==> config.mk <==
export PLATFORM = ihp-sg13g2
export DESIGN_NAME = fft_input_stage_flat
export DESIGN_NICKNAME = d
export VERILOG_FILES = /design/src/rtl/fft_input_stage_if.sv /design/src/rtl/fft_input_stage.sv /design/src/flat_wrapper.sv
export SDC_FILE = /design/constraint.sdc
export NUM_CORES = 1
export LEC_CHECK = 0
export BUFFER_PORTS_ARGS = -buffer_cell sg13g2_buf_2
export CAP_MARGIN = 10
export CORE_UTILIZATION = 25
export DETAILED_ROUTE_END_ITERATION = 8
export PLACE_DENSITY = 0.44
export SYNTH_ARGS = -nofsm -noshare
export SYNTH_HDL_FRONTEND = slang
export SYNTH_SLANG_ARGS = --single-unit
==> constraint.sdc <==
create_clock -name clk -period 3.9 [get_ports clk]
set_clock_uncertainty 0.15 [all_clocks]
set_input_delay 0.78 -clock clk [delete_from_list [all_inputs] [get_ports clk]]
set_output_delay 0.78 -clock clk [all_outputs]
set_load 0.02 [all_outputs]
==> src/rtl/fft_input_stage_if.sv <==
// Sample-in / RAM-write bundle for fft_input_stage.
// Handshake: a pair transfers on a rising clk edge where in_valid && in_ready; no other edge moves data.
interface fft_input_stage_if #(
  parameter int WORD_SIZE  = 16,
  parameter int ADDR_WIDTH = 5
);
  logic                   in_valid;
  logic                   in_ready;
  logic [2*WORD_SIZE-1:0] sample1;
  logic [2*WORD_SIZE-1:0] sample2;
  logic [2*WORD_SIZE-1:0] comp1;
  logic [2*WORD_SIZE-1:0] comp2;
  logic [ADDR_WIDTH-1:0]  addr1;
  logic [ADDR_WIDTH-1:0]  addr2;
  logic                   wr_en;

  modport master (
    output in_valid, sample1, sample2,
    input  in_ready, comp1, comp2, addr1, addr2, wr_en
  );

  modport slave (
    input  in_valid, sample1, sample2,
    output in_ready, comp1, comp2, addr1, addr2, wr_en
  );
endinterface

==> src/rtl/fft_input_stage.sv <==
// Radix-2 stage-0 butterfly with frame sequencing and paired RAM write addresses.
// Define FFT_INPUT_BITREV_EN to emit bit-reversed write addresses instead of natural order.
module fft_input_stage #(
  parameter int N          = 32,
  parameter int WORD_SIZE  = 16,
  parameter int ADDR_WIDTH = $clog2(N),
  parameter int SCALE      = 1
) (
  input  logic             clk,
  input  logic             reset,
  input  logic             en,
  input  logic             start,
  fft_input_stage_if.slave bus,
  output logic             busy,
  output logic             frame_done,
  output logic             overflow,
  output logic [1:0]       fsm_state
);
  localparam int W  = WORD_SIZE;
  localparam int EW = WORD_SIZE + 1;
  localparam int KW = ADDR_WIDTH - 1;

  localparam logic [1:0] ST_IDLE = 2'd0;
  localparam logic [1:0] ST_RUN  = 2'd1;
  localparam logic [1:0] ST_DONE = 2'd2;

  localparam logic [KW-1:0] K_LAST = KW'(N / 2 - 1);

  logic [1:0]            state;
  logic [KW-1:0]         k;
  logic [ADDR_WIDTH-1:0] nat_addr;
  logic [2*W-1:0]        comp1_q;
  logic [2*W-1:0]        comp2_q;
  logic                  wr_en_q;
  logic                  accept;
  logic                  last_pair;
  logic                  pair_ovf;

  logic signed [EW-1:0] re1, im1, re2, im2;
  logic signed [EW-1:0] sum_re, sum_im, dif_re, dif_im;

  function automatic logic [W-1:0] fit(input logic signed [EW-1:0] v);
    if (SCALE != 0) fit = v[EW-1:1];
    else            fit = v[W-1:0];
  endfunction

  function automatic logic wraps(input logic signed [EW-1:0] v);
    return v[EW-1] ^ v[EW-2];
  endfunction

  function automatic logic [ADDR_WIDTH-1:0] map_addr(input logic [ADDR_WIDTH-1:0] a);
`ifdef FFT_INPUT_BITREV_EN
    for (int i = 0; i < ADDR_WIDTH; i++) map_addr[i] = a[ADDR_WIDTH-1-i];
`else
    map_addr = a;
`endif
  endfunction

  assign bus.in_ready = (state == ST_RUN) && en;
  assign accept       = bus.in_ready && bus.in_valid;
  assign last_pair    = (k == K_LAST);

  assign re1 = {bus.sample1[2*W-1], bus.sample1[2*W-1:W]};
  assign im1 = {bus.sample1[W-1],   bus.sample1[W-1:0]};
  assign re2 = {bus.sample2[2*W-1], bus.sample2[2*W-1:W]};
  assign im2 = {bus.sample2[W-1],   bus.sample2[W-1:0]};

  // One extra bit of headroom makes every sum/difference exact.
  assign sum_re = re1 + re2;
  assign sum_im = im1 + im2;
  assign dif_re = re1 - re2;
  assign dif_im = im1 - im2;

  assign pair_ovf = (SCALE == 0) &&
                    (wraps(sum_re) || wraps(sum_im) || wraps(dif_re) || wraps(dif_im));

  always_ff @(posedge clk or posedge reset) begin
    if (reset) begin
      state      <= ST_IDLE;
      k          <= '0;
      nat_addr   <= '0;
      comp1_q    <= '0;
      comp2_q    <= '0;
      wr_en_q    <= 1'b0;
      frame_done <= 1'b0;
      overflow   <= 1'b0;
    end else begin
      // accept already requires en, so both strobes drop whenever en is low.
      wr_en_q    <= accept;
      frame_done <= accept && last_pair;
      if (en) begin
        case (state)
          ST_IDLE: begin
            if (start) begin
              state    <= ST_RUN;
              k        <= '0;
              overflow <= 1'b0;
            end
          end
          ST_RUN: begin
            if (accept) begin
              comp1_q  <= {fit(sum_re), fit(sum_im)};
              comp2_q  <= {fit(dif_re), fit(dif_im)};
              nat_addr <= {k, 1'b0};
              k        <= k + 1'b1;
              if (pair_ovf) overflow <= 1'b1;
              if (last_pair) state <= ST_DONE;
            end
          end
          ST_DONE: begin
            if (start) begin
              state    <= ST_RUN;
              k        <= '0;
              overflow <= 1'b0;
            end else begin
              state <= ST_IDLE;
            end
          end
          default: state <= ST_IDLE;
        endcase
      end
    end
  end

  assign bus.comp1 = comp1_q;
  assign bus.comp2 = comp2_q;
  assign bus.wr_en = wr_en_q;
  assign bus.addr1 = map_addr(nat_addr);
  assign bus.addr2 = map_addr(nat_addr | ADDR_WIDTH'(1));
  assign busy      = (state != ST_IDLE);
  assign fsm_state = state;
endmodule
==> src/flat_wrapper.sv <==
// flat-port wrapper written by rule: the top's interface ports become plain ports
module fft_input_stage_flat 
#(
  parameter int N          = 32,
  parameter int WORD_SIZE  = 16,
  parameter int ADDR_WIDTH = $clog2(N),
  parameter int SCALE      = 1
)
  (clk, reset, en, start, busy, frame_done, overflow, fsm_state, bus_in_valid, bus_sample1, bus_sample2, bus_in_ready, bus_comp1, bus_comp2, bus_addr1, bus_addr2, bus_wr_en);
  fft_input_stage_if #(.WORD_SIZE(WORD_SIZE), .ADDR_WIDTH(ADDR_WIDTH)) bus_i ();
  input  logic clk;
  input  logic reset;
  input  logic en;
  input  logic start;
  output logic busy;
  output logic frame_done;
  output logic overflow;
  output logic [1:0] fsm_state;
  input wire logic [$bits(bus_i.in_valid)-1:0] bus_in_valid;
  input wire logic [$bits(bus_i.sample1)-1:0] bus_sample1;
  input wire logic [$bits(bus_i.sample2)-1:0] bus_sample2;
  output wire logic [$bits(bus_i.in_ready)-1:0] bus_in_ready;
  output wire logic [$bits(bus_i.comp1)-1:0] bus_comp1;
  output wire logic [$bits(bus_i.comp2)-1:0] bus_comp2;
  output wire logic [$bits(bus_i.addr1)-1:0] bus_addr1;
  output wire logic [$bits(bus_i.addr2)-1:0] bus_addr2;
  output wire logic [$bits(bus_i.wr_en)-1:0] bus_wr_en;
  assign bus_i.in_valid = bus_in_valid;
  assign bus_i.sample1 = bus_sample1;
  assign bus_i.sample2 = bus_sample2;
  assign bus_in_ready = bus_i.in_ready;
  assign bus_comp1 = bus_i.comp1;
  assign bus_comp2 = bus_i.comp2;
  assign bus_addr1 = bus_i.addr1;
  assign bus_addr2 = bus_i.addr2;
  assign bus_wr_en = bus_i.wr_en;
  fft_input_stage #(.N(N), .WORD_SIZE(WORD_SIZE), .ADDR_WIDTH(ADDR_WIDTH), .SCALE(SCALE)) u_core (.clk(clk), .reset(reset), .en(en), .start(start), .bus(bus_i), .busy(busy), .frame_done(frame_done), .overflow(overflow), .fsm_state(fsm_state));
endmodule
== Yosys cells after proc, flatten, opt, wreduce, memory -nomap -nowiden ==
Cells that the tools add are included.
Storage, ports and cells
  register bits: 76
  bits in latches: 0
  output and inout bits: 81
  bits in writable memories: 0
  bits in read-only memories: 0
  word-level logic and storage cells: 37
  input bits: 69
  memories: 0
Cells by class
  order comparisons: 0
  muxes and demuxes: 8
  add/subtract/negate cells: 5
  equality and inequality tests: 7
  multiply operators: 0
  reductions and logical operators: 10
  bitwise gates (word level): 0
  div/mod/pow operators: 0
  shift operators: 0
Operator list (count)
  $add A16 B16 Y17: 2
  $sub A16 B16 Y17: 2
  $mux W4: 2
  $pmux W4 S2: 1
  $reduce_and A4 Y1: 2
  $mux W2: 3
  $ne A2 B1 Y1 const B: 3
  $pmux W2 S3: 1
  $add A4 B1 Y4 const B: 1
  $eq A4 B4 Y1 const B: 1
  $reduce_bool A2 Y1: 2
  $logic_and A1 B1 Y1: 3
  $reduce_and A3 Y1: 1
  $eq A2 B1 Y1 const B: 1
  $eq A2 B2 Y1 const B: 1
  $logic_not A2 Y1: 1
  $ne A2 B2 Y1 const B: 1
  $reduce_or A2 Y1: 1
  $mux W1: 1

== Logic depth before layout (Yosys ltp) ==
  word-level depth: 5
  gate-level depth with buffers: 13
  gate-level depth less buffers: 11

== Worst setup path before layout ==
OpenSTA, ideal clock, no wires.
  path type: input to register
  from: in bus_sample1[6]
  to: reg u_core.comp1_q[15], in the netlist u_core.bus.comp1[15]
  arrival time: 2090 ps
  stages: 13
  data required time: 3631 ps
  library setup time: 119 ps
  path slack: 1541 ps
  path buffers: 2
  cell sequence: buf_1 o21ai_1 a221oi_1 o21ai_1 a21oi_1 nand3_1 nor3_1 nor3_2 a221oi_1 or2_1 buf_2 a21oi_1 a21o_1
On the way
  longest elaborated chain between the ends: 1
Ends and longest elaborated chain
  start: declaration: RTL line flat_wrapper.sv:20  | input wire logic [$bits(bus_i.sample1)-1:0] bus_sample1;
  $add A16 B16 Y17: RTL line fft_input_stage.sv:70  | assign sum_im = im1 + im2;
  end signal: assignment: RTL line fft_input_stage.sv:102  | comp1_q <= {fit(sum_re), fit(sum_im)};
  end: declaration: RTL line fft_input_stage.sv:32  | logic [2*W-1:0] comp1_q;
Every way passes these cells.
A chain may end at the register's enable or synchronous reset.

== Worst setup path in the final report ==
  from: in bus_sample1[16]
  to: reg u_core.comp1_q[30], in the netlist u_core.bus.comp1[30]
On the way
  longest elaborated chain between the ends: 1
Ends and longest elaborated chain
  $add A16 B16 Y17: RTL line fft_input_stage.sv:69  | assign sum_re = re1 + re2;
Every way passes these cells.

==> flow_summary.ini <==
[sta]
fmax_mhz = 407
report.final.slew_viol_count = 0
period_minus_slack_ps = 2460
slew_headroom = 0.857
hold_viol_final = 0
finalSetupTns_ps = 0
rsz0062_at_grt = no
timing.final.crit_share = 0.630
drv_fanout = 1
setup_viol = 0
worst_slack_ps = 1440
tightestPinTransition_ps = 359

[routing]
dr.pass1.iters = 4
via_per_inst = 5.85
drt_iter0_drc = 203
drcViolationCount = 0
wl_per_cell_um = 26.6
vias = 5127
wirelength_um = 23300
detail-route-antenna-nets = 0

[power]
ir_drop_v = 0.00561
cellLeakagePower_uw = 1.69
p_per_area_mw_per_mm2 = 292

[worst_setup_path]
critPathMostFrequentCell = o21ai_1
slowest_delay_ps = 280
crit_buf_inv = 1
worstSetupPathType = input pin to register
crit_fanout = 3
path_cells = buf_2, and2_1, a21oi_2, o21ai_1, o21ai_1, nand3_1, a221oi_1, or3_1, a22oi_1, nor3_2, xor2_1, o21ai_1
slowest_stage = a221oi_1
cp.required_ps = 3930
cp-end-kind = register
startpoint_type = input pin
crit_arrival_ps = 2490
crit_family = compound AO/OA/AOI/OAI gates

[cts]
clock_path_buffers = 2
cts.root.buffer_cell = buf_8
clock_sinks = 76
path_clk_slew_ps = 30
ctsHoldBuffers = 0
cts_tree = done
cts_buffers = 17
htreeDepth = 4
cts_resized = 0
postCtsSetupBuffers = 0
clkLatencyLatePin_ps = 300

[logic_synthesis]
synth_top_area_cell = dfrbpq_1
yosysSeqAreaShare = 0.381
synth_area_mm2 = 0.00979
avgSynthCellArea_um2 = 13.6
yosys_warnings = 1
synth_cells = 717
synth_top_cell_area_share = 0.381
synth_cell_types = 35
ys_ff_latch = 76
synth-main-ff-cell = dfrbpq_1
synth_top_cells_by_area = dfrbpq_1 (38%), o21ai_1 (9.5%), nand2_1 (7.3%)

[layout]
seq_area_mm2 = 0.00372
area_growth_pct = 20.5
drive_gt1_frac = 0.195
final_util = 0.310
multi_input_area_mm2 = 0.00549
num_antenna_cells = 0
layout.nets = 943
fillCellCount = 2621

[floorplan]
core_area_mm2 = 0.0380
io_pins = 150
tap_cells = 0
die_height_um = 233
die_area_mm2 = 0.0542
rows = 51
die_x_um = 233
initial_core_util = 0.257

[global_route]
antenna_found_initial = 0
grt_pass1_vias = 5412
grt_pass1_wl_um = 35900
overflow = 0
grt_max_degree = 17
grtUsageTotal = 0.0575

[job]
cap_violations = 0

[placed_design]
port_buffers = 146
dp_worst_setup_slack_ps = 1120
gp_congestion = 0.499
hpwl_um = 19100

[status]
status = complete, but fails checks
failed_checks = fanout limit

[hold_path]
hold_path_class = register to register
cell type report:
| class | instances | share of cell area |
|---|---|---|
| Clock buffer | 17 | 0.0635 |
| Clock inverter | 4 | 0.00185 |
| Inverter | 33 | 0.0158 |
| Multi-Input combinational cell | 559 | 0.466 |
| Sequential cell | 76 | 0.316 |
| Tie cell | 3 | 0.00185 |
| Timing Repair Buffer | 184 | 0.136 |
layout by cell type, fill, tap and decap left out, types with 8 or more instances in the layout:
cell type	count
o21ai_1	102
nand3_1	22
nand2b_1	28
buf_16	16
buf_2	146
dfrbpq_1	76
a22oi_1	8
a21o_1	12
or2_1	13
inv_1	35
nand4_1	12
nand2_1	98
a221oi_1	10
xnor2_1	32
nor2b_1	26
mux2_1	10
nor2_1	47
buf_1	38
a21oi_1	45
xor2_1	37
nor3_1	22
and2_1	14
synth_stat cells (12+ instances only):
library cell / n
a21o_1: 12
and2_1: 14
nand2b_1: 28
xor2_1: 37
nand2_1: 98
xnor2_1: 32
nand4_1: 12
or2_1: 13
o21ai_1: 102
dfrbpq_1: 76
nand3_1: 22
nor2b_1: 26
buf_1: 37
a21oi_1: 45
inv_1: 31
nor3_1: 22
nor2_1: 47
power breakdown:
part	internal, uW	switching, uW	total (uW)
registers	1480	116	1590
logic	382	564	946
clock network	617	282	900
worst reg2reg max path: cells and delay by family, from the launching register on:
kind            cells  stage delay (ps)
flops               1              220
compound gates      1              110
simple gates        3              520
buf+inv             5              920
path summary, 6_finish.rpt:
check | startpoint | to | slack, ps | cells past startpoint
min in group asynchronous | reset | u_core.bus.comp2[29] | 920 | 3
max in group asynchronous | reset | u_core.bus.comp2[11] | 2250 | 4
setup / recovery | bus_sample1[16] | u_core.bus.comp1[30] | 1440 | 12
hold reg to reg | u_core.bus.comp2[23] | u_core.bus.comp2[23] | 130 | 2
setup reg to reg | u_core.fsm_state[0] | u_core.bus.comp2[8] | 1830 | 9
hold / removal | u_core.bus.comp2[23] | u_core.bus.comp2[23] | 130 | 2
stage by stage:
| step | hold WS (ps) | cells | area [um^2] | power (uW) |
|---|---|---|---|---|
| 2_1_floorplan | 148 | 718 | 9790 | 2160 |
| 3_3_place_gp | 122 | 855 | 11000 | 2580 |
| 3_5_place_dp | 125 | 855 | 11000 | 2580 |
| 4_1_cts | 134 | 876 | 11800 | 3500 |
| 5_1_grt | 149 | 876 | 11800 | 3630 |
| 6_report | 128 | 876 | 11800 | 3440 |
per-layer routing:
layer	vias up	global-route usage	wire, um
Metal2	2304	0.138	12400
Metal4	0	0	187
Metal5	-	0	0
Metal3	37	0.0962	10700
Metal1	2786	-	-
sequential cells by signal, indices dropped and copies added, names as in the netlist:
register,cells
u_core.bus.comp2,32
u_core.bus.comp1,32
u_core.bus.wr_en,1
u_core.fsm_state,2
u_core.k,4
u_core.bus.addr1,4
u_core.frame_done,1
cell families after synthesis:
group                  share of synthesized area
other                                    0.00148
multiplexers                              0.0185
AND/OR/NAND/NOR                            0.263
AO/OA/AOI/OAI                              0.177
buffers and inverters                     0.0569
XOR/XNOR                                   0.102
flip-flops                                 0.381
(Power assumes the default switching activity.)
